This design was run with a modified .lib file in place of the original IHP SG13G2 PDK's. Gate delays, capacitances and power were changed (see the excerpt below), so these are not the results of the original IHP SG13G2. The PDK's .lef, .gds and wire RC files are unchanged.

**config.mk**
```make
export PLATFORM = ihp-sg13g2
export DESIGN_NAME = regfile_wb_ctrl
export DESIGN_NICKNAME = d
export VERILOG_FILES = /design/src/rtl/rv_pkg.sv /design/src/rtl/rr_arbiter.sv /design/src/rtl/regfile_wb_ctrl.sv
export SDC_FILE = /design/constraint.sdc
export NUM_CORES = 1
export LEC_CHECK = 0
export BUFFER_PORTS_ARGS = -buffer_cell sg13g2_buf_2
export CAP_MARGIN = 40
export CORE_MARGIN = 22
export CORE_UTILIZATION = 38
export DETAILED_ROUTE_END_ITERATION = 10
export LIB_FILES = /design/modified/sg13g2_stdcell_typ_1p20V_25C.lib
export PLACE_DENSITY = 0.78
export RECOVER_POWER = 25
export SYNTH_ARGS = -nofsm -noshare
export SYNTH_HDL_FRONTEND = slang
export SYNTH_SLANG_ARGS = --single-unit
```
**constraint.sdc**
```tcl
create_clock -name clk -period 1.6 [get_ports clk]
set_clock_uncertainty 0.05 [all_clocks]
set_input_delay 0.08 -clock clk [delete_from_list [all_inputs] [get_ports clk]]
set_output_delay 0.08 -clock clk [all_outputs]
set_load 0.01 [all_outputs]
```
**src/rtl/rv_pkg.sv**
```systemverilog
// Shared RV integer-core definitions: register addressing, data width and
// the write-back request payload.
package rv_pkg;

   localparam int unsigned XLEN     = 32;
   localparam int unsigned REG_AW   = 5;
   localparam int unsigned NUM_REGS = 32;

   typedef logic [REG_AW-1:0] reg_addr_t;

   localparam reg_addr_t REG_ZERO = 5'd0;

   // One write-back result: destination register and value
   typedef struct packed {
      reg_addr_t        rd;
      logic [XLEN-1:0]  data;
   } wb_req_t;

endpackage

```
**src/rtl/rr_arbiter.sv**
```systemverilog
// Request arbiter for the write-back port.
// Default: round-robin with an internal priority pointer that moves to one
// past the last winner. With WB_FIXED_PRIO_EN defined: fixed priority,
// lowest index wins, and no pointer exists.
// Ports:
//   clk, rst_n : clock, asynchronous active-low reset
//   req        : request vector
//   gnt_c      : combinational one-hot grant (zero when no request)
module rr_arbiter
   import rv_pkg::*;
#(
   parameter int unsigned NUM_REQ = 3
) (
   input  logic               clk,
   input  logic               rst_n,
   input  logic [NUM_REQ-1:0] req,
   output logic [NUM_REQ-1:0] gnt_c
);

   localparam int unsigned PTR_W = (NUM_REQ > 1) ? $clog2(NUM_REQ) : 1;

`ifdef WB_FIXED_PRIO_EN

   logic found_c;
   logic unused_clk_rst;

   // No state in fixed-priority mode
   assign unused_clk_rst = clk ^ rst_n;

   // Lowest requesting index wins
   always_comb begin
      gnt_c   = '0;
      found_c = 1'b0;
      for (int unsigned i = 0; i < NUM_REQ; i++) begin
         if (!found_c && req[i]) begin
            gnt_c[i] = 1'b1;
            found_c  = 1'b1;
         end
      end
   end

`else

   logic [PTR_W-1:0] ptr;
   logic [PTR_W-1:0] ptr_nxt_c;
   logic             found_c;
   int unsigned      idx_c;

   // Search ptr, ptr+1, ... modulo NUM_REQ; first requester wins
   always_comb begin
      gnt_c     = '0;
      ptr_nxt_c = ptr;
      found_c   = 1'b0;
      idx_c     = 0;
      for (int unsigned k = 0; k < NUM_REQ; k++) begin
         idx_c = 32'(ptr) + k;
         if (idx_c >= NUM_REQ) idx_c = idx_c - NUM_REQ;
         if (!found_c && req[PTR_W'(idx_c)]) begin
            found_c              = 1'b1;
            gnt_c[PTR_W'(idx_c)] = 1'b1;
            ptr_nxt_c            = (idx_c == NUM_REQ - 1) ? '0 : PTR_W'(idx_c + 1);
         end
      end
   end

   // Priority pointer; holds when nothing is granted
   always_ff @(posedge clk or negedge rst_n) begin
      if (!rst_n) ptr <= '0;
      else        ptr <= ptr_nxt_c;
   end

`endif

endmodule

```
**src/rtl/regfile_wb_ctrl.sv**
```systemverilog
// Write-back controller for the 32x32 integer register file.
// Arbitrates NUM_SRC result sources onto the single register file write
// port through a registered output stage, and tracks destination registers
// with writes in flight (busy_vec) for hazard stalling at issue.
// Arbitration: round-robin by default; define WB_FIXED_PRIO_EN for fixed
// lowest-index-wins priority.
// Ports:
//   clk, rst_n            : clock, asynchronous active-low reset
//   alloc_valid, alloc_rd : issue allocates a destination register
//   src_valid/rd/data     : per-source result request (flattened vectors)
//   src_ready             : combinational one-hot acceptance
//   wr_en/rd_addr/rd_data : registered register file write port
//   busy_vec              : pending-write bit per register, bit 0 always 0
module regfile_wb_ctrl
   import rv_pkg::*;
#(
   parameter int unsigned NUM_SRC = 3,
   parameter int unsigned XLEN    = rv_pkg::XLEN
) (
   input  logic                      clk,
   input  logic                      rst_n,
   input  logic                      alloc_valid,
   input  reg_addr_t                 alloc_rd,
   input  logic [NUM_SRC-1:0]        src_valid,
   output logic [NUM_SRC-1:0]        src_ready,
   input  logic [NUM_SRC*REG_AW-1:0] src_rd,
   input  logic [NUM_SRC*XLEN-1:0]   src_data,
   output logic                      wr_en,
   output reg_addr_t                 rd_addr,
   output logic [XLEN-1:0]           rd_data,
   output logic [NUM_REGS-1:0]       busy_vec
);

   logic [NUM_SRC-1:0]  gnt_c;
   logic                accept_c;
   reg_addr_t           sel_rd_c;
   logic [XLEN-1:0]     sel_data_c;
   logic [NUM_REGS-1:0] busy_nxt_c;

   rr_arbiter #(
      .NUM_REQ (NUM_SRC)
   ) u_arb (
      .clk   (clk),
      .rst_n (rst_n),
      .req   (src_valid),
      .gnt_c (gnt_c)
   );

   assign src_ready = gnt_c;
   assign accept_c  = |gnt_c;

   // Select the granted source's payload
   always_comb begin
      sel_rd_c   = REG_ZERO;
      sel_data_c = '0;
      for (int unsigned i = 0; i < NUM_SRC; i++) begin
         if (gnt_c[i]) begin
            sel_rd_c   = src_rd[i*REG_AW +: REG_AW];
            sel_data_c = src_data[i*XLEN +: XLEN];
         end
      end
   end

   // Output stage; an x0 result completes the handshake but never writes
   always_ff @(posedge clk or negedge rst_n) begin
      if (!rst_n) begin
         wr_en   <= 1'b0;
         rd_addr <= REG_ZERO;
         rd_data <= '0;
      end else begin
         wr_en <= accept_c && (sel_rd_c != REG_ZERO);
         if (accept_c) begin
            rd_addr <= sel_rd_c;
            rd_data <= sel_data_c;
         end
      end
   end

   // Scoreboard: commit clears, allocation sets; set is applied last so it wins
   always_comb begin
      busy_nxt_c = busy_vec;
      if (wr_en) busy_nxt_c[rd_addr] = 1'b0;
      if (alloc_valid && (alloc_rd != REG_ZERO)) busy_nxt_c[alloc_rd] = 1'b1;
      busy_nxt_c[0] = 1'b0;
   end

   always_ff @(posedge clk or negedge rst_n) begin
      if (!rst_n) busy_vec <= '0;
      else        busy_vec <= busy_nxt_c;
   end

   // Re-allocating a register is legal only at the edge its write commits
   a_alloc_free: assert property (@(posedge clk) disable iff (!rst_n)
      (alloc_valid && (alloc_rd != REG_ZERO)) |->
         (!busy_vec[alloc_rd] || (wr_en && (rd_addr == alloc_rd))));

   // Every accepted non-x0 result must target a register allocated at issue
   a_accept_busy: assert property (@(posedge clk) disable iff (!rst_n)
      (accept_c && (sel_rd_c != REG_ZERO)) |-> busy_vec[sel_rd_c]);

   a_grant_onehot: assert property (@(posedge clk) disable iff (!rst_n)
      $onehot0(src_ready));

endmodule

```
**ihp-sg13g2_excerpts/config.mk**
```make
# Some lines of ihp-sg13g2/config.mk
# The design's config.mk overrides what is set with ?=.
export DONT_USE_CELLS += \
sg13g2_lgcp_1 \
sg13g2_sighold \
sg13g2_slgcp_1 \
sg13g2_dfrbp_2
export IO_PLACER_V ?= Metal2
export IO_PLACER_H ?= Metal3
export MIN_ROUTING_LAYER    ?= Metal2
export MAX_ROUTING_LAYER    ?= Metal5
```
**ihp-sg13g2_excerpts/tech.lef**
```lef
# Some lines of ihp-sg13g2/lef/sg13g2_tech.lef
LAYER Metal2
  TYPE ROUTING ;
  DIRECTION VERTICAL ;
  PITCH 0.48 ;
  WIDTH 0.20 ;
END Metal2
LAYER Metal3
  TYPE ROUTING ;
  DIRECTION HORIZONTAL ;
  PITCH 0.42 ;
  WIDTH 0.20 ;
END Metal3
LAYER Metal4
  TYPE ROUTING ;
  DIRECTION VERTICAL ;
  PITCH 0.48 ;
  WIDTH 0.20 ;
END Metal4
LAYER Metal5
  TYPE ROUTING ;
  DIRECTION HORIZONTAL ;
  PITCH 0.42 ;
  WIDTH 0.20 ;
END Metal5
# Some lines of ihp-sg13g2/lef/sg13g2_stdcell.lef
SITE CoreSite
  CLASS CORE ;
  SIZE 0.48 BY 3.78 ;
END CoreSite
```
**ihp-sg13g2_excerpts/setRC.tcl**
```tcl
# Some lines of ihp-sg13g2/setRC.tcl
# kohm/um and pF/um, for estimates until the routed wires are extracted.
set_layer_rc -layer Metal2 -resistance 2.53519E-03 -capacitance 1.69121E-04
set_layer_rc -layer Metal3 -resistance 1.54329E-03 -capacitance 1.82832E-04
set_layer_rc -layer Metal4 -resistance 6.31424E-04 -capacitance 1.66454E-04
set_layer_rc -layer Metal5 -resistance 6.84051E-04 -capacitance 8.57431E-05
set_wire_rc -signal -resistance 2.07259E-03 -capacitance 1.73072E-04
set_wire_rc -clock -resistance 2.48603E-03 -capacitance 1.44812E-04
```
**ihp-sg13g2_excerpts/modified/cells.lib**
```liberty
/* modified .lib: these are not the original PDK's values */
/* Excerpt of the modified library that the flow read. Cells: for some kinds of gate, the type with
   the most instances after synthesis of run 1. It also covers part of the worst setup path after
   synthesis of run 1. Some of that path's arcs have their delay table, with only the index points
   near the path's slews and loads. Of an arc's conditions, only those that set its delay on the
   path are kept. Further tables are examples, with their first few index points only. Other cells,
   attributes and tables are omitted. */
/* /design/modified/sg13g2_stdcell_typ_1p20V_25C.lib (modified) */
library (sg13g2_stdcell_typ_1p20V_25C) {
  delay_model : table_lookup;
  capacitive_load_unit (1,pf);
  leakage_power_unit : "1pW";
  time_unit : "1ns";
  voltage_unit : "1V";
  nom_voltage : 1.2;
  power_lut_template (POWER_7x7ds1) {
    variable_1 : input_transition_time;
    variable_2 : total_output_net_capacitance;
  }
  lu_table_template (TIMING_DELAY_7x7ds1) {
    variable_1 : input_net_transition;
    variable_2 : total_output_net_capacitance;
  }
  power_lut_template (passive_POWER_7x1ds1) {
    variable_1 : input_transition_time;
  }
  cell (sg13g2_a221oi_1) {
    area : 14.5152;
    pin (Y) {
      direction : "output";
      function : "!((A1*A2)+(B1*B2)+C1)";
      timing () {
        related_pin : "B1";
        timing_sense : negative_unate;
        timing_type : combinational;
        when : "(A1 * !A2 * B2 * !C1)";
        cell_rise (TIMING_DELAY_7x7ds1) {
          index_1 ("0.0186, 0.0966, 0.174");
          index_2 ("0.001, 0.0234");
          values ( \
            "0.0668049, 0.207362", \
            "0.0854735, 0.228165", \
            "0.0991102, 0.246342" \
          );
        }
      }
    }
    pin (A1) {
      direction : "input";
      capacitance : 0.00237324;
      rise_capacitance : 0.002353;
      fall_capacitance : 0.00239348;
    }
    pin (A2) {
      direction : "input";
      capacitance : 0.00240198;
      rise_capacitance : 0.00244061;
      fall_capacitance : 0.00236335;
    }
    pin (B1) {
      direction : "input";
      capacitance : 0.00233962;
      rise_capacitance : 0.00233297;
      fall_capacitance : 0.00234628;
    }
    pin (B2) {
      direction : "input";
      capacitance : 0.00241647;
      rise_capacitance : 0.0024682;
      fall_capacitance : 0.00236475;
    }
    pin (C1) {
      direction : "input";
      capacitance : 0.00228472;
      rise_capacitance : 0.0023467;
      fall_capacitance : 0.00222274;
    }
  }
  cell (sg13g2_a22oi_1) {
    area : 10.8486;
    cell_leakage_power : 287.451;
    pin (Y) {
      direction : "output";
      function : "!((A1*A2)+(B1*B2))";
      internal_power () {
        related_pin : "B2";
        rise_power (POWER_7x7ds1) {
          index_1 ("0.0186, 0.0966, 0.174");
          index_2 ("0.001, 0.0234, 0.039");
          values ( \
            "0.00329585, 0.00360707, 0.00359205", \
            "0.00295858, 0.00331908, 0.00339603", \
            "0.00302533, 0.00329436, 0.00328349" \
          );
        }
      }
    }
    pin (A1) {
      direction : "input";
      capacitance : 0.00248289;
      rise_capacitance : 0.00246446;
      fall_capacitance : 0.00250132;
    }
    pin (A2) {
      direction : "input";
      capacitance : 0.00247655;
      rise_capacitance : 0.00251765;
      fall_capacitance : 0.00243546;
    }
    pin (B1) {
      direction : "input";
      capacitance : 0.0024303;
      rise_capacitance : 0.00254004;
      fall_capacitance : 0.00232056;
    }
    pin (B2) {
      direction : "input";
      capacitance : 0.00241231;
      rise_capacitance : 0.00246303;
      fall_capacitance : 0.0023616;
    }
  }
  cell (sg13g2_and2_1) {
    area : 9.072;
    cell_leakage_power : 288.981;
    pin (X) {
      direction : "output";
      function : "(A*B)";
    }
    pin (A) {
      direction : "input";
      capacitance : 0.0019832;
      rise_capacitance : 0.00198461;
      fall_capacitance : 0.00198178;
    }
    pin (B) {
      direction : "input";
      capacitance : 0.00197817;
      rise_capacitance : 0.00201981;
      fall_capacitance : 0.00193654;
    }
  }
  cell (sg13g2_and2_2) {
    area : 10.8864;
    pin (X) {
      direction : "output";
      function : "(A*B)";
      timing () {
        related_pin : "A";
        timing_sense : positive_unate;
        timing_type : combinational;
        cell_rise (TIMING_DELAY_7x7ds1) {
          index_1 ("0.0186, 0.0966, 0.174");
          index_2 ("0.001, 0.0468");
          values ( \
            "0.097676, 0.190289", \
            "0.140946, 0.234561", \
            "0.171916, 0.267796" \
          );
        }
      }
    }
    pin (A) {
      direction : "input";
      capacitance : 0.00198014;
      rise_capacitance : 0.00198326;
      fall_capacitance : 0.00197701;
    }
    pin (B) {
      direction : "input";
      capacitance : 0.00199151;
      rise_capacitance : 0.0020369;
      fall_capacitance : 0.00194612;
    }
  }
  cell (sg13g2_buf_1) {
    area : 7.2576;
    cell_leakage_power : 189.745;
    pin (X) {
      direction : "output";
      function : "A";
    }
    pin (A) {
      direction : "input";
      capacitance : 0.00228602;
      rise_capacitance : 0.00231566;
      fall_capacitance : 0.00225639;
    }
  }
  cell (sg13g2_buf_4) {
    area : 14.5152;
    pin (X) {
      direction : "output";
      function : "A";
      timing () {
        related_pin : "A";
        timing_sense : positive_unate;
        timing_type : combinational;
        cell_fall (TIMING_DELAY_7x7ds1) {
          index_1 ("0.0186, 0.0966");
          index_2 ("0.001, 0.0936, 0.156");
          values ( \
            "0.0599468, 0.12158, 0.155577", \
            "0.0958513, 0.158453, 0.1926" \
          );
        }
      }
    }
    pin (A) {
      direction : "input";
      capacitance : 0.00373917;
      rise_capacitance : 0.00389779;
      fall_capacitance : 0.00358056;
    }
  }
  cell (sg13g2_dfrbpq_1) {
    area : 48.9888;
    cell_leakage_power : 648.355;
    pin (Q) {
      direction : "output";
      function : "IQ";
      timing () {
        related_pin : "CLK";
        timing_sense : non_unate;
        timing_type : rising_edge;
        cell_rise (TIMING_DELAY_7x7ds1) {
          index_1 ("0.0186, 0.0966");
          index_2 ("0.001, 0.0234, 0.039");
          values ( \
            "0.167254, 0.237065, 0.283413", \
            "0.207455, 0.277881, 0.324353" \
          );
        }
      }
    }
    pin (CLK) {
      direction : "input";
      capacitance : 0.00310204;
      rise_capacitance : 0.00332567;
      fall_capacitance : 0.00284114;
      internal_power () {
        rise_power (passive_POWER_7x1ds1) {
          index_1 ("0.0186, 0.0966, 0.174");
          values ( \
            "0.0142504, 0.013752, 0.0137861" \
          );
        }
      }
    }
    pin (D) {
      direction : "input";
      capacitance : 0.00158997;
      rise_capacitance : 0.00157867;
      fall_capacitance : 0.00160129;
    }
    pin (RESET_B) {
      direction : "input";
      capacitance : 0.00569706;
      rise_capacitance : 0.00570818;
      fall_capacitance : 0.00568779;
    }
    ff (IQ,IQN) {
      clear : "RESET_B'";
      clocked_on : "CLK";
      next_state : "D";
    }
  }
  cell (sg13g2_inv_1) {
    area : 5.4432;
    cell_leakage_power : 73.7137;
    pin (Y) {
      direction : "output";
      function : "!(A)";
      timing () {
        related_pin : "A";
        timing_sense : negative_unate;
        timing_type : combinational;
        cell_rise (TIMING_DELAY_7x7ds1) {
          index_1 ("0.0186, 0.0966");
          index_2 ("0.001, 0.0234, 0.039");
          values ( \
            "0.0195365, 0.0806521, 0.12173", \
            "0.0378417, 0.12101, 0.163725" \
          );
        }
      }
    }
    pin (A) {
      direction : "input";
      capacitance : 0.00278143;
      rise_capacitance : 0.00283162;
      fall_capacitance : 0.00273124;
    }
  }
  cell (sg13g2_nand2_1) {
    area : 7.2576;
    cell_leakage_power : 137.305;
    pin (Y) {
      direction : "output";
      function : "!(A*B)";
    }
    pin (A) {
      direction : "input";
      capacitance : 0.00245304;
      rise_capacitance : 0.00248849;
      fall_capacitance : 0.00241759;
    }
    pin (B) {
      direction : "input";
      capacitance : 0.0025314;
      rise_capacitance : 0.00263163;
      fall_capacitance : 0.00243117;
    }
  }
  cell (sg13g2_nand3_1) {
    area : 9.072;
    pin (Y) {
      direction : "output";
      function : "!(A*B*C)";
      timing () {
        related_pin : "A";
        timing_sense : negative_unate;
        timing_type : combinational;
        cell_fall (TIMING_DELAY_7x7ds1) {
          index_1 ("0.0186, 0.0966");
          index_2 ("0.001, 0.0234");
          values ( \
            "0.0342651, 0.14059", \
            "0.0541481, 0.169323" \
          );
        }
      }
    }
    pin (A) {
      direction : "input";
      capacitance : 0.0024478;
      rise_capacitance : 0.00247838;
      fall_capacitance : 0.00241723;
    }
    pin (B) {
      direction : "input";
      capacitance : 0.00255807;
      rise_capacitance : 0.00264767;
      fall_capacitance : 0.00246846;
    }
    pin (C) {
      direction : "input";
      capacitance : 0.00253229;
      rise_capacitance : 0.00263521;
      fall_capacitance : 0.00242938;
    }
  }
  cell (sg13g2_nor2b_1) {
    area : 9.072;
    cell_leakage_power : 254.003;
    pin (Y) {
      direction : "output";
      function : "!(A+!B_N)";
      timing () {
        related_pin : "A";
        timing_sense : negative_unate;
        timing_type : combinational;
        cell_rise (TIMING_DELAY_7x7ds1) {
          index_1 ("0.0186, 0.0966, 0.174");
          index_2 ("0.001, 0.0234");
          values ( \
            "0.0254318, 0.121023", \
            "0.041943, 0.146419", \
            "0.0508437, 0.170497" \
          );
        }
      }
    }
    pin (A) {
      direction : "input";
      capacitance : 0.00324506;
      rise_capacitance : 0.00332709;
      fall_capacitance : 0.00316303;
    }
    pin (B_N) {
      direction : "input";
      capacitance : 0.00251518;
      rise_capacitance : 0.0025487;
      fall_capacitance : 0.00248167;
    }
  }
  cell (sg13g2_o21ai_1) {
    area : 9.072;
    cell_leakage_power : 233.018;
    pin (Y) {
      direction : "output";
      function : "!((A1+A2)*B1)";
      timing () {
        related_pin : "A1";
        timing_sense : negative_unate;
        timing_type : combinational;
        cell_rise (TIMING_DELAY_7x7ds1) {
          index_1 ("0.0186, 0.0966");
          index_2 ("0.001, 0.0234, 0.039");
          values ( \
            "0.046789, 0.156539, 0.231689", \
            "0.0667438, 0.179222, 0.25457" \
          );
        }
      }
      internal_power () {
        related_pin : "B1";
        rise_power (POWER_7x7ds1) {
          index_1 ("0.0186, 0.0966");
          index_2 ("0.001, 0.0234");
          values ( \
            "0.00267552, 0.00348686", \
            "0.00243322, 0.00311398" \
          );
        }
      }
    }
    pin (A1) {
      direction : "input";
      capacitance : 0.00252866;
      rise_capacitance : 0.00259813;
      fall_capacitance : 0.00245919;
    }
    pin (A2) {
      direction : "input";
      capacitance : 0.00250545;
      rise_capacitance : 0.00264566;
      fall_capacitance : 0.00236525;
    }
    pin (B1) {
      direction : "input";
      capacitance : 0.00240722;
      rise_capacitance : 0.00247472;
      fall_capacitance : 0.00233973;
    }
  }
  cell (sg13g2_or2_1) {
    area : 9.072;
    cell_leakage_power : 206.811;
    pin (X) {
      direction : "output";
      function : "(A+B)";
      timing () {
        related_pin : "B";
        timing_sense : positive_unate;
        timing_type : combinational;
        cell_rise (TIMING_DELAY_7x7ds1) {
          index_1 ("0.0186, 0.0966");
          index_2 ("0.001, 0.0234");
          values ( \
            "0.055844, 0.126063", \
            "0.0924101, 0.163375" \
          );
        }
      }
    }
    pin (A) {
      direction : "input";
      capacitance : 0.00192563;
      rise_capacitance : 0.00191825;
      fall_capacitance : 0.00193299;
    }
    pin (B) {
      direction : "input";
      capacitance : 0.00179175;
      rise_capacitance : 0.00183219;
      fall_capacitance : 0.00175131;
    }
  }
  cell (sg13g2_tielo) {
    area : 7.2576;
    cell_leakage_power : 89.6644;
    pin (L_LO) {
      direction : "output";
      function : "0";
    }
  }
}
```
Results with the modified .lib:
## Cells and area after synthesis of run 1, for the excerpt's cell types

Cells by type:

| library cell | count | area of all instances (µm²) |
|---|---|---|
| dfrbpq_1 | 71 | 3,478.2 |
| o21ai_1 | 64 | 580.6 |
| a22oi_1 | 62 | 672.6 |
| nand2_1 | 59 | 428.2 |
| nand3_1 | 19 | 172.4 |
| buf_1 | 10 | 72.6 |
| nor2b_1 | 6 | 54.4 |
| buf_4 | 4 | 58.1 |
| inv_1 | 4 | 21.8 |
| a221oi_1 | 3 | 43.5 |
| or2_1 | 3 | 27.2 |
| and2_1 | 2 | 18.1 |
| and2_2 | 1 | 10.9 |
| tielo | 1 | 7.3 |
| types not in the excerpt (11) | 27 | 359.3 |
| total | 336 | 6,005.1 |

## Slew, load and delay along the worst setup path after synthesis of run 1

Ideal clock, no wire load.

| start of the path | value |
|---|---|
| path type | reg-to-reg |
| launch clock arrival | 0.0000 ns |

Arcs:

| library cell | pins | edges | input slew (ns) | load (pF) | cell delay (ns) | output arrival (ns) |
|---|---|---|---|---|---|---|
| dfrbpq_1 | CLK->Q | rise->rise | 0.0000 | 0.0161 | 0.2047 | 0.2047 |
| and2_2 | A->X | rise->rise | 0.0805 | 0.0068 | 0.1438 | 0.3486 |
| or2_1 | B->X | rise->rise | 0.0416 | 0.0023 | 0.0708 | 0.4194 |
| a221oi_1 | B1->Y | rise->fall | 0.0226 | 0.0036 | 0.0408 | 0.4602 |
| buf_4 | A->X | fall->fall | 0.0543 | 0.0340 | 0.0985 | 0.5587 |
| buf_8 | A->X | fall->fall | 0.0397 | 0.0243 | 0.0781 | 0.6368 |
| a221oi_1 | B1->Y | fall->rise | 0.0244 | 0.0050 | 0.0931 | 0.7299 |
| nand3_1 | A->Y | rise->fall | 0.0918 | 0.0016 | 0.0560 | 0.7859 |

| at the end point | value |
|---|---|
| arrival time | 0.7859 ns |
| data required time | 1.4161 ns |
| setup slack | 0.6302 ns |

Results with the modified .lib:
==> impl_results.md, run 1 <==
- Largest net degree at the start of global routing: 17
- Worst reg2reg startpoint: u_arb.ptr[1]
- Ant diodes: 0
- Worst Setup End Kind: flip-flop
- Total GRT Usage: 10.3%
- Tmin final: 1570 ps
- Final max-slew violation count: 0
- Post-route ant nets: 0
- Crit-path max cell delay: 370 ps
- Hold Path Class: in2reg
- Setup crit start kind: flip-flop
- CP max FO: 8
- Worst slew pin tran: 313 ps
- Layout cell share with drive strength beyond 1: 32.3%
- Peak supply drop: 15.7 mV
- Yosys cell types: 25
- Yosys top cell by area: dfrbpq_1
- Metal4 Routed Length: 2100 um
- # clock sinks: 71
- Synth Instances: 336
- FMAX: 0.635 GHz
- Slew headroom: 87.5%
- Synth Cell Area: 0.00601 mm2
- Fin area: 0.0100 mm2
- Die H: 170 um
- H-tree Lvls: 4
- Most used cell, CP: buf_2
- Hold Crit Start: src_valid[1]
- Synth area leaders: dfrbpq_1 58%, a22oi_1 11%, o21ai_1 9.7%
- Core area: 0.0156 mm2
- WS Path Type: reg2reg
- Clock Latency Late Sink: 320 ps
- First DRT Iteration DRCs: 356
- Nets: 799
- First-pass GRT wire length: 32,400 um
- Post-Layout Cell Count: 684
- Seq/Total Area, Yosys: 57.9%
- Flops & latches, synth: 71
- Vias in the first global route: 4,231
- Total grt overflow: 0
- Final period utilization: 98.4%
- Drt pass-1 iters: 4
- Wire length on Metal2: 10,800 um
- Setup WS post-layout: 25.2 ps
- DR WL Metal3: 9490 um
- Syn nets: 458
- DR WL/cell: 32.8 um
- Violated checks: max-fanout violations
- TritonCTS clock tree: built
- Syn-to-layout area delta: 66.6%
- DIE AREA: 0.0288 mm2
- Status: finished, violations left
- Initial Util: 38.4%
- Worst R2R Setup Slack: 30 ps
- Slowest stage cell, crit path: dlygate4sd3_1
- Leak pwr: 715 nW
- Tot Pwr: 0.00900 W
- GP Congestion: 0.637
- Pwr dens: 899 mW/mm2
- Setup WS pre-CTS: 357 ps
- Number of hold violations in the final report: 0
- DP Area: 0.00777 mm2
- Io pins: 195
- Placed cells: 547
- CP Buf/Inv Count: 4
- Residual DRC: 0
- Final setup viols: 0
- End of the worst hold path: u_arb.ptr[0]
- Initial antenna violation count: 0
- Post-DP HPWL: 15,000 um
- Vias per cell: 6.22
- Max-fanout violation count: 1
- Die span in x: 170 um
- CP delay by family, top: buffers and inverters
- Root buf cell: buf_4
- Number of tap instances: 0
- CP cell instances: and2_2 -> a221oi_1 -> buf_2 -> buf_1 -> buf_2 -> a22oi_1 -> dlygate4sd3_1 -> nand2_1
- Ys Warns: 1
- Vias: 4,256
- Cts bufs inserted: 17
- Worst Path Arrival: 1720 ps
- Row cnt: 33
- Max layer used: Metal4
- Critical Path RT: 1750 ps
- Syn_area_per_cell: 17.9 um2
- Most common flop cell mapped by yosys: dfrbpq_1
- Max_cap viols: 0
- End of the worst register-to-register path: rd_data[18]
- Share of the synthesized area in the top cell type: 57.9%
- Clk buf depth: 2
- # port buffers: 193
- Hold depth: 4
- Clock transition at path regs: 30 ps
- Total Routed Length: 22,400 um
- Cell count of the worst reg-to-reg path: 8
## cells in the final DEF (no fill, tap or decap)
cell type and instances:
nand2b_1 6, o21ai_1 64, and2_1 2, buf_8 16, buf_4 2, a22oi_1 62, nor2b_1 6, nor2_1 4
or2_1 3, nor4_1 1, inv_1 13, nand4_1 1, nand3b_1 3, buf_1 35, nand3_1 19, nand2_1 59
or4_1 2, a21oi_2 1, and2_2 1, a221oi_1 3, dlygate4sd3_1 108, dfrbpq_1 71, nor2_2 1, buf_2 199
nor3_2 1, tielo 1
## through the flow
step | util (%) | hold slack [ps] | TNS (ps)
6_report | 64.1 | 60.8 | 0
5_1_grt | 64.1 | 61.3 | -78.8
4_1_cts | 63.8 | 31.9 | 0
3_5_place_dp | 49.7 | 192 | 0
3_3_place_gp | 49.7 | 188 | 0
2_1_floorplan | - | 127 | 0
## synthesized netlist by cell type (all sizes together), types with 4 or more instances
| library cell | n |
|---|---|
| dfrbpq | 71 |
| o21ai | 64 |
| a22oi | 62 |
| nand2 | 59 |
| buf | 21 |
| nand3 | 19 |
| nand2b | 6 |
| nor2b | 6 |
| nor2 | 5 |
| inv | 4 |
## worst max-delay path by stage
stage	start	end	slack [ps]	depth (start not counted)
after floorplan	u_arb.ptr[1]	wr_en	630	7
after global placement	u_arb.ptr[1]	rd_data[25]	430	6
after detailed placement	u_arb.ptr[1]	rd_data[25]	360	7
after CTS	u_arb.ptr[1]	rd_data[18]	10	7
after global routing	u_arb.ptr[1]	rd_data[18]	-20	8
final	u_arb.ptr[1]	rd_data[18]	30	8
## cell families (layout without fill, tap and decap cells)
logic type             count (synthesis)  count (layout)  synth area share [%]
AO/OA/AOI/OAI                        130             130                  21.7
buffers and inverters                 25             373                  5.05
flip-flops                            71              71                  57.9
other                                  1               1                 0.121
AND/OR/NAND/NOR                      109             109                  15.2
## metal layers
metal	GRT usage, %	up-vias
Metal5	0	-
Metal4	2.23	0
Metal3	15.0	260
Metal2	25.4	2016
Metal1	-	1980
## layout make-up
type	instances	area, um2
Fill cell	735	5620
Timing Repair Buffer	343	3840
Sequential cell	71	3480
Multi-Input combinational cell	239	2220
Clock buffer	17	392
Clock inverter	9	49.0
Inverter	4	21.8
Tie cell	1	7.26
## flip-flops by register name (all words and copies together) (netlist names)
| name | flops |
|---|---|
| rd_data | 32 |
| rd_addr | 5 |
| busy_vec | 31 |
| u_arb.ptr | 2 |
| wr_en | 1 |
## timing repair
action | 4_1_cts | 5_1_grt
resized for setup | 0 | 6
setup buffers | 0 | 3
hold buffers | 108 | 0
endpoints found under the hold margin | 74 | 0
setup endpoints to repair | 0 | 22
## where the power goes
part           switching, W  internal (W)
Clock              0.000520       0.00112
Sequential         0.000287       0.00436
Combinational       0.00107       0.00165
Total               0.00188       0.00712
## tightest hold or removal path, cell delays in order
cell	delay [ps]
buf_2	60
or2_1	110
nand3_1	70
and2_1	80
No activity file was read; power rests on OpenSTA's default activity.
==> inputs of run 2 (changes only) <==
- CTS_BUF_LIST: unset -> sg13g2_buf_8 sg13g2_buf_16
- CTS_CLUSTER_SIZE: unset -> 6
Results with the modified .lib:
==> impl_results.md, run 2 (synthesis gave the netlist of run 1 again) <==
- Clock transition at path regs: 30 ps (about the same)
- WS Path Type: reg2reg
- CP cell instances: and2_2 -> a221oi_1 -> buf_2 -> buf_4 -> buf_1 -> a22oi_1 -> nand2_1 -> dlygate4sd3_1
- Max reg flops: 32 (unchanged)
- CP max FO: 8 (unchanged)
- Slowest stage cell, crit path: dlygate4sd3_1
- Residual DRC: 0 (unchanged)
- Number of tap instances: 0 (unchanged)
- CP Buf/Inv Count: 4 (unchanged)
- Clk buf depth: 2 (unchanged)
- Top Usage Layer GRT: Metal2
- Drt pass-1 iters: 5 (+1)
- Setup TNS: 0 ps (unchanged)
- Int Pwr: 0.00818 W (+15%)
- Comb pwr share: 26.4% (-3.8 points)
- Status: finished, violations left
- P_sw: 0.00200 W (+6.5%)
- Root buf cell: buf_8
- Setup WS post-layout: 52.9 ps (+27.7 ps)
- Biggest regs: rd_data (32), busy_vec (31), rd_addr (5)
- Net Sw Frac: 19.6% (-1.2 points)
- Fill cells: 710 (-3.4%)
- End of the worst hold path: busy_vec[3]
- Tmin final: 1550 ps (-27.7 ps)
- First-pass GRT wire length: 31,900 um (-1.6%)
- Final max-slew violation count: 0 (unchanged)
- Pwr dens: 995 mW/mm2 (+11%)
- Die span in x: 170 um (unchanged)
- Post-route ant nets: 0 (unchanged)
- Cts bufs inserted: 17 (unchanged)
- Worst R2R Setup Slack: 50 ps (+30 ps)
- DIE AREA: 0.0288 mm2 (unchanged)
- Die H: 170 um (unchanged)
- Vias per cell: 6.16 (-1.0%)
- TritonCTS clock tree: built
- Critical Path RT: 1710 ps (-40 ps)
- Total grt overflow: 0 (unchanged)
- Violated checks: max-fanout violations
- Hold depth: 3 (-1)
- Total GRT Usage: 10.2% (-0.11 points)
- Layout cell share with drive strength beyond 1: 32.7% (+0.38 points)
- Clock Latency Late Sink: 280 ps (-40 ps)
- Clock network fraction of design power: 28.0% (+9.8 points)
- Setup WS pre-CTS: 357 ps (unchanged)
- Post-DP HPWL: 15,000 um (unchanged)
- H-tree Lvls: 4 (unchanged)
- Commonest non-fill, non-tap cell in the layout: buf_2
- Sequential Power Share: 45.6% (-6.0 points)
- First DRT Iteration DRCs: 331 (-7.0%)
- Peak supply drop: 29.3 mV (+86%)
- Initial Util: 38.4% (unchanged)
- Slew headroom: 88.3% (+0.80 points)
- Worst reg2reg startpoint: u_arb.ptr[1]
- Cell count of the worst reg-to-reg path: 8 (unchanged)
- Max-fanout violation count: 1 (unchanged)
- Global routing Metal2 resource utilization: 25.3% (-0.13 points)
- Number of hold violations in the final report: 0 (unchanged)
- # port buffers: 193 (unchanged)
- Worst slew pin tran: 293 ps (-19.9 ps)
- Io pins: 195 (unchanged)
- Ant diodes: 0 (unchanged)
- Hold Crit Start: alloc_rd[0]
- Largest net degree at the start of global routing: 17 (unchanged)
- Nets: 791 (-1.0%)
- Initial antenna violation count: 0 (unchanged)
- Final setup viols: 0 (unchanged)
- Leak pwr: 708 nW (-0.93%)
- Commonest non-fill, non-tap cells in the layout: 199 x buf_2, 100 x dlygate4sd3_1, 71 x dfrbpq_1
- Largest Register: rd_data
- CP delay by family, top: buffers and inverters
- Final period utilization: 96.7% (-1.7 points)
- Max_cap viols: 0 (unchanged)
- FMAX: 0.646 GHz (+1.8%)
- DR WL/cell: 32.6 um (-0.56%)
- Worst Setup End Kind: flip-flop
- Metal4 Use GR: 1.57% (-0.66 points)
- Worst Path Arrival: 1650 ps (-70 ps)
- Hold Path Class: in2reg
- Total Routed Length: 22,000 um (-1.7%)
- GP Congestion: 0.637 (unchanged)
- Vias in the first global route: 4,181 (-1.2%)
- Metal3 Track Usage GR: 15.2% (+0.22 points)
- Setup crit start kind: flip-flop
- Crit-path max cell delay: 340 ps (-30 ps)
- Core area: 0.0156 mm2 (unchanged)
- Row cnt: 33 (unchanged)
- Vias: 4,163 (-2.2%)
- End of the worst register-to-register path: rd_data[31]
- # clock sinks: 71 (unchanged)
- Syn-to-layout area delta: 70.4%
==> run 2: changes by cell type in the layout (fill, tap and decap cells not counted) <==
cell           change
buf_16            +16
buf_4              -1
buf_8             -15
dlygate4sd3_1      -8
==> run 2: power by group through the flow <==
stage | Clock [W] | Combinational (W) | Sequential [W]
2_1_floorplan | 0 | 0.000848 | 0.00474
3_3_place_gp | 0 | 0.00200 | 0.00465
3_5_place_dp | 0 | 0.00206 | 0.00466
4_1_cts | 0.00287 | 0.00261 | 0.00464
5_1_grt | 0.00295 | 0.00287 | 0.00471
6_report | 0.00285 | 0.00269 | 0.00465
==> run 2: area by class of cell <==
cell class	count	area, um2	share of cell area (%)
Timing Repair Buffer	335	3710	36.2
Sequential cell	71	3480	34.0
Multi-Input combinational cell	239	2220	21.7
Clock buffer	17	749	7.32
Clock inverter	9	49.0	0.479
Inverter	4	21.8	0.213
Tie cell	1	7.26	0.0709
==> run 2: worst max path at each step <==
stage / start / to / slack [ps] / cells past startpoint
finish: u_arb.ptr[1] / rd_data[31] / 50 / 8
detailed placement: u_arb.ptr[1] / rd_data[25] / 360 / 7
floorplan: u_arb.ptr[1] / wr_en / 630 / 7
global route: u_arb.ptr[1] / rd_addr[3] / -4 / 8
global placement: u_arb.ptr[1] / rd_data[25] / 430 / 6
CTS: u_arb.ptr[1] / rd_data[23] / 10 / 7
==> run 2: what timing repair did <==
action                                  in CTS  in global routing
endpoints found under the setup margin       0                 24
hold buffers                               100                  0
setup buffers                                0                  3
endpoints found under the hold margin       69                  0
gates resized for setup                      0                  6
==> run 2: through the flow <==
| step | cell area (um2) | hold WS (ps) | cells | utilization (%) | power [W] |
|---|---|---|---|---|---|
| detailed placement | 7770 | 192 | 547 | 49.7 | 0.00672 |
| floorplan | 6010 | 127 | 336 | - | 0.00559 |
| global placement | 7770 | 188 | 547 | 49.7 | 0.00665 |
| finish | 10200 | 20.1 | 676 | 65.5 | 0.0102 |
| global route | 10200 | 15.2 | 676 | 65.5 | 0.0105 |
| CTS | 10200 | 5.38 | 673 | 65.3 | 0.0101 |
==> run 2: metal layers <==
metal / up-vias / routed length, um
Metal5: - / 23
Metal3: 259 / 9350
Metal4: 4 / 1880
Metal2: 1941 / 10800
Metal1: 1959 / -
==> run 2: tightest hold or removal path: cells and delay by family <==
| kind | cells | cell delay [ps] |
|---|---|---|
| AOI/OAI and AO/OA | 1 | 60 |
| and+or+nand+nor | 1 | 110 |
| buffers and inverters | 1 | 60 |
==> inputs of run 3 (changes only) <==
--- a/config.mk
+++ b/config.mk
@@ -14,5 +14,5 @@
 export DETAILED_ROUTE_END_ITERATION = 10
 export LIB_FILES = /design/modified/sg13g2_stdcell_typ_1p20V_25C.lib
-export PLACE_DENSITY = 0.78
+export PLACE_DENSITY = 0.8
 export RECOVER_POWER = 25
 export SYNTH_ARGS = -nofsm -noshare
==> constraint.sdc (replaced) <==
create_clock -name clk -period 1.4 [get_ports clk]
set_clock_uncertainty 0.05 [all_clocks]
set_input_delay 0.28 -clock clk [delete_from_list [all_inputs] [get_ports clk]]
set_output_delay 0.28 -clock clk [all_outputs]
set_load 0.01 [all_outputs]
Results with the modified .lib:
==> impl_results.md, run 3 (synthesis gave the netlist of run 1 again) <==
- Residual DRC: 0 (unchanged)
- Final setup viols: 0 (unchanged)
- Violated checks: max-fanout violations
- Root buf cell: buf_8
- DIE AREA: 0.0288 mm2 (unchanged)
- Clk buf depth: 2 (unchanged)
- Initial Util: 38.4% (unchanged)
- Die span in x: 170 um (unchanged)
- Worst Setup SP: u_arb.ptr[1]
- Status: finished, violations left
- Peak supply drop: 13.1 mV (-55%)
- Setup crit start kind: flip-flop
- Core area: 0.0156 mm2 (unchanged)
- Clock transition at path regs: 30 ps (about the same)
- Row cnt: 33 (unchanged)
- CP cell instances: and2_2 -> or2_1 -> a221oi_1 -> buf_2 -> buf_2
- Max-fanout violation count: 1 (unchanged)
- RSZ-0062 raised after global routing: false
- CP Buf/Inv Count: 2 (-2)
- CP max FO: 4 (-4)
- Clock Latency Late Sink: 280 ps (about the same)
- Tmin final: 1340 ps
- Critical Path RT: 1070 ps (-640 ps)
- Worst Setup End Kind: primary output
- Initial antenna violation count: 0 (unchanged)
- Io pins: 195 (unchanged)
- Worst slew pin tran: 313 ps (+19.8 ps)
- TritonCTS clock tree: built
- Biggest regs: rd_data (32), busy_vec (31), rd_addr (5)
- H-tree Lvls: 4 (unchanged)
- First-pass GRT wire length: 27,100 um (-15%)
- Ant diodes: 0 (unchanged)
- CP delay by family, top: simple AND/OR/NAND/NOR gates
- Drt pass-1 iters: 4 (-1)
- Register area: 0.00348 mm2 (about the same)
- FMAX: 0.747 GHz
- Hold_buf cts: 0 (-100%)
- Final max-slew violation count: 0 (unchanged)
- Number of hold violations in the final report: 0 (unchanged)
- Syn-to-layout area delta: 44.7%
- Die H: 170 um (unchanged)
- Layout cell share with drive strength beyond 1: 38.3% (+5.6 points)
- Vias per cell: 6.21 (+0.80%)
- Nets: 694 (-12%)
- Commonest non-fill, non-tap cells in the layout: 196 x buf_2, 70 x dfrbpq_1, 64 x o21ai_1
- Max_cap viols: 0 (unchanged)
- Post-DP HPWL: 15,200 um (+0.77%)
- Post-route ant nets: 0 (unchanged)
- Slowest stage cell, crit path: dfrbpq_2
- Hold Path Class: in2reg
- Largest Register: rd_data
- Pwr dens: 1270 mW/mm2 (+28%)
- Number of tap instances: 0 (unchanged)
- Setup WS post-layout: 61.5 ps (+8.62 ps)
- Leak pwr: 789 nW (+11%)
- Cts bufs inserted: 17 (unchanged)
- GP Congestion: 0.639 (+0.30%)
- Largest net degree at the start of global routing: 17 (unchanged)
- Vias in the first global route: 3,633 (-13%)
- Worst Path Arrival: 1010 ps (-640 ps)
- Area occupied by multi-input gates: 0.00222 mm2 (-0.24%)
- Final period utilization: 95.6%
- Most used cell, CP: buf_2
- Slew headroom: 87.5% (-0.79 points)
- First DRT Iteration DRCs: 221 (-33%)
- Max reg flops: 32 (unchanged)
- Commonest non-fill, non-tap cell in the layout: buf_2
- Total grt overflow: 0 (unchanged)
- # port buffers: 193 (unchanged)
- Total Routed Length: 18,600 um (-15%)
- # clock sinks: 71 (unchanged)
- Crit-path max cell delay: 210 ps (-130 ps)
- Setup WS pre-CTS: 91.3 ps (-266 ps)
- Worst reg2reg startpoint: u_arb.ptr[1]
- WS Path Type: reg2out
- Setup TNS: 0 ps (unchanged)
- Hold Crit Start: src_data[54]
- DR WL/cell: 32.2 um (-1.3%)
- Total GRT Usage: 8.54% (-1.6 points)
- Vias: 3,594 (-14%)
- Fill cells: 852 (+20%)
run 3: cell count changes in the layout (fill, tap and decap cells not counted), sizes merged:
| cell | delta |
|---|---|
| dlygate4sd3 | -100 |
| buf | +3 |
run 3: through the flow:
stage | utilization [%] | power (W) | cells | hold slack (ps) | cell area, um2
final | 55.6 | 0.0111 | 579 | 101 | 8690
after global routing | 55.6 | 0.0114 | 579 | 82.6 | 8690
after CTS | 55.6 | 0.0111 | 577 | 94.7 | 8700
after detailed placement | 50.4 | 0.00781 | 549 | 214 | 7880
after global placement | 50.4 | 0.00773 | 549 | 212 | 7880
after floorplan | - | 0.00639 | 336 | 228 | 6010
run 3: path summary, 6_finish.rpt:
check                                    end  slack (ps)  cells past startpoint
worst max-delay path            src_ready[1]          60                      5
max in group asynchronous              wr_en         440                      3
worst min-delay path             rd_data[22]         100                      3
worst max register to register   rd_data[18]         140                      8
min in group asynchronous        rd_data[12]         280                      1
worst min register to register  busy_vec[21]         220                      2
run 3: repair_timing:
| action | in CTS | in global routing |
|---|---|---|
| hold endpoints to repair | 0 | 0 |
| setup buffers | 2 | 2 |
| gates resized for setup | 1 | 1 |
| pin swaps | 1 | 1 |
| setup endpoints to repair | 2 | 1 |
run 3: per-layer routing:
layer	vias to the layer above	wire length (um)	GRT usage, %
Metal1	1780	-	-
Metal2	1683	8980	20.2
Metal3	129	8890	14.6
Metal4	2	728	0
Metal5	-	15	0
run 3: tightest hold or removal path, delay by kind of cell:
kind / cells / cell delay, ps
buffers and inverters: 1 / 50
AND/OR/NAND/NOR: 2 / 60
run 3: cell type report:
type / instances / area share, %
clock buffer: 17 / 8.62
clock inverter: 9 / 0.564
inverter: 4 / 0.251
multi-input combinational: 239 / 25.5
sequential: 71 / 40.0
tie: 1 / 0.0835
timing repair buffer: 238 / 24.9
run 3: power by group:
group | internal [W] | switching (W)
registers | 0.00499 | 0.000321
clock network | 0.00251 | 0.000722
logic | 0.00136 | 0.00116
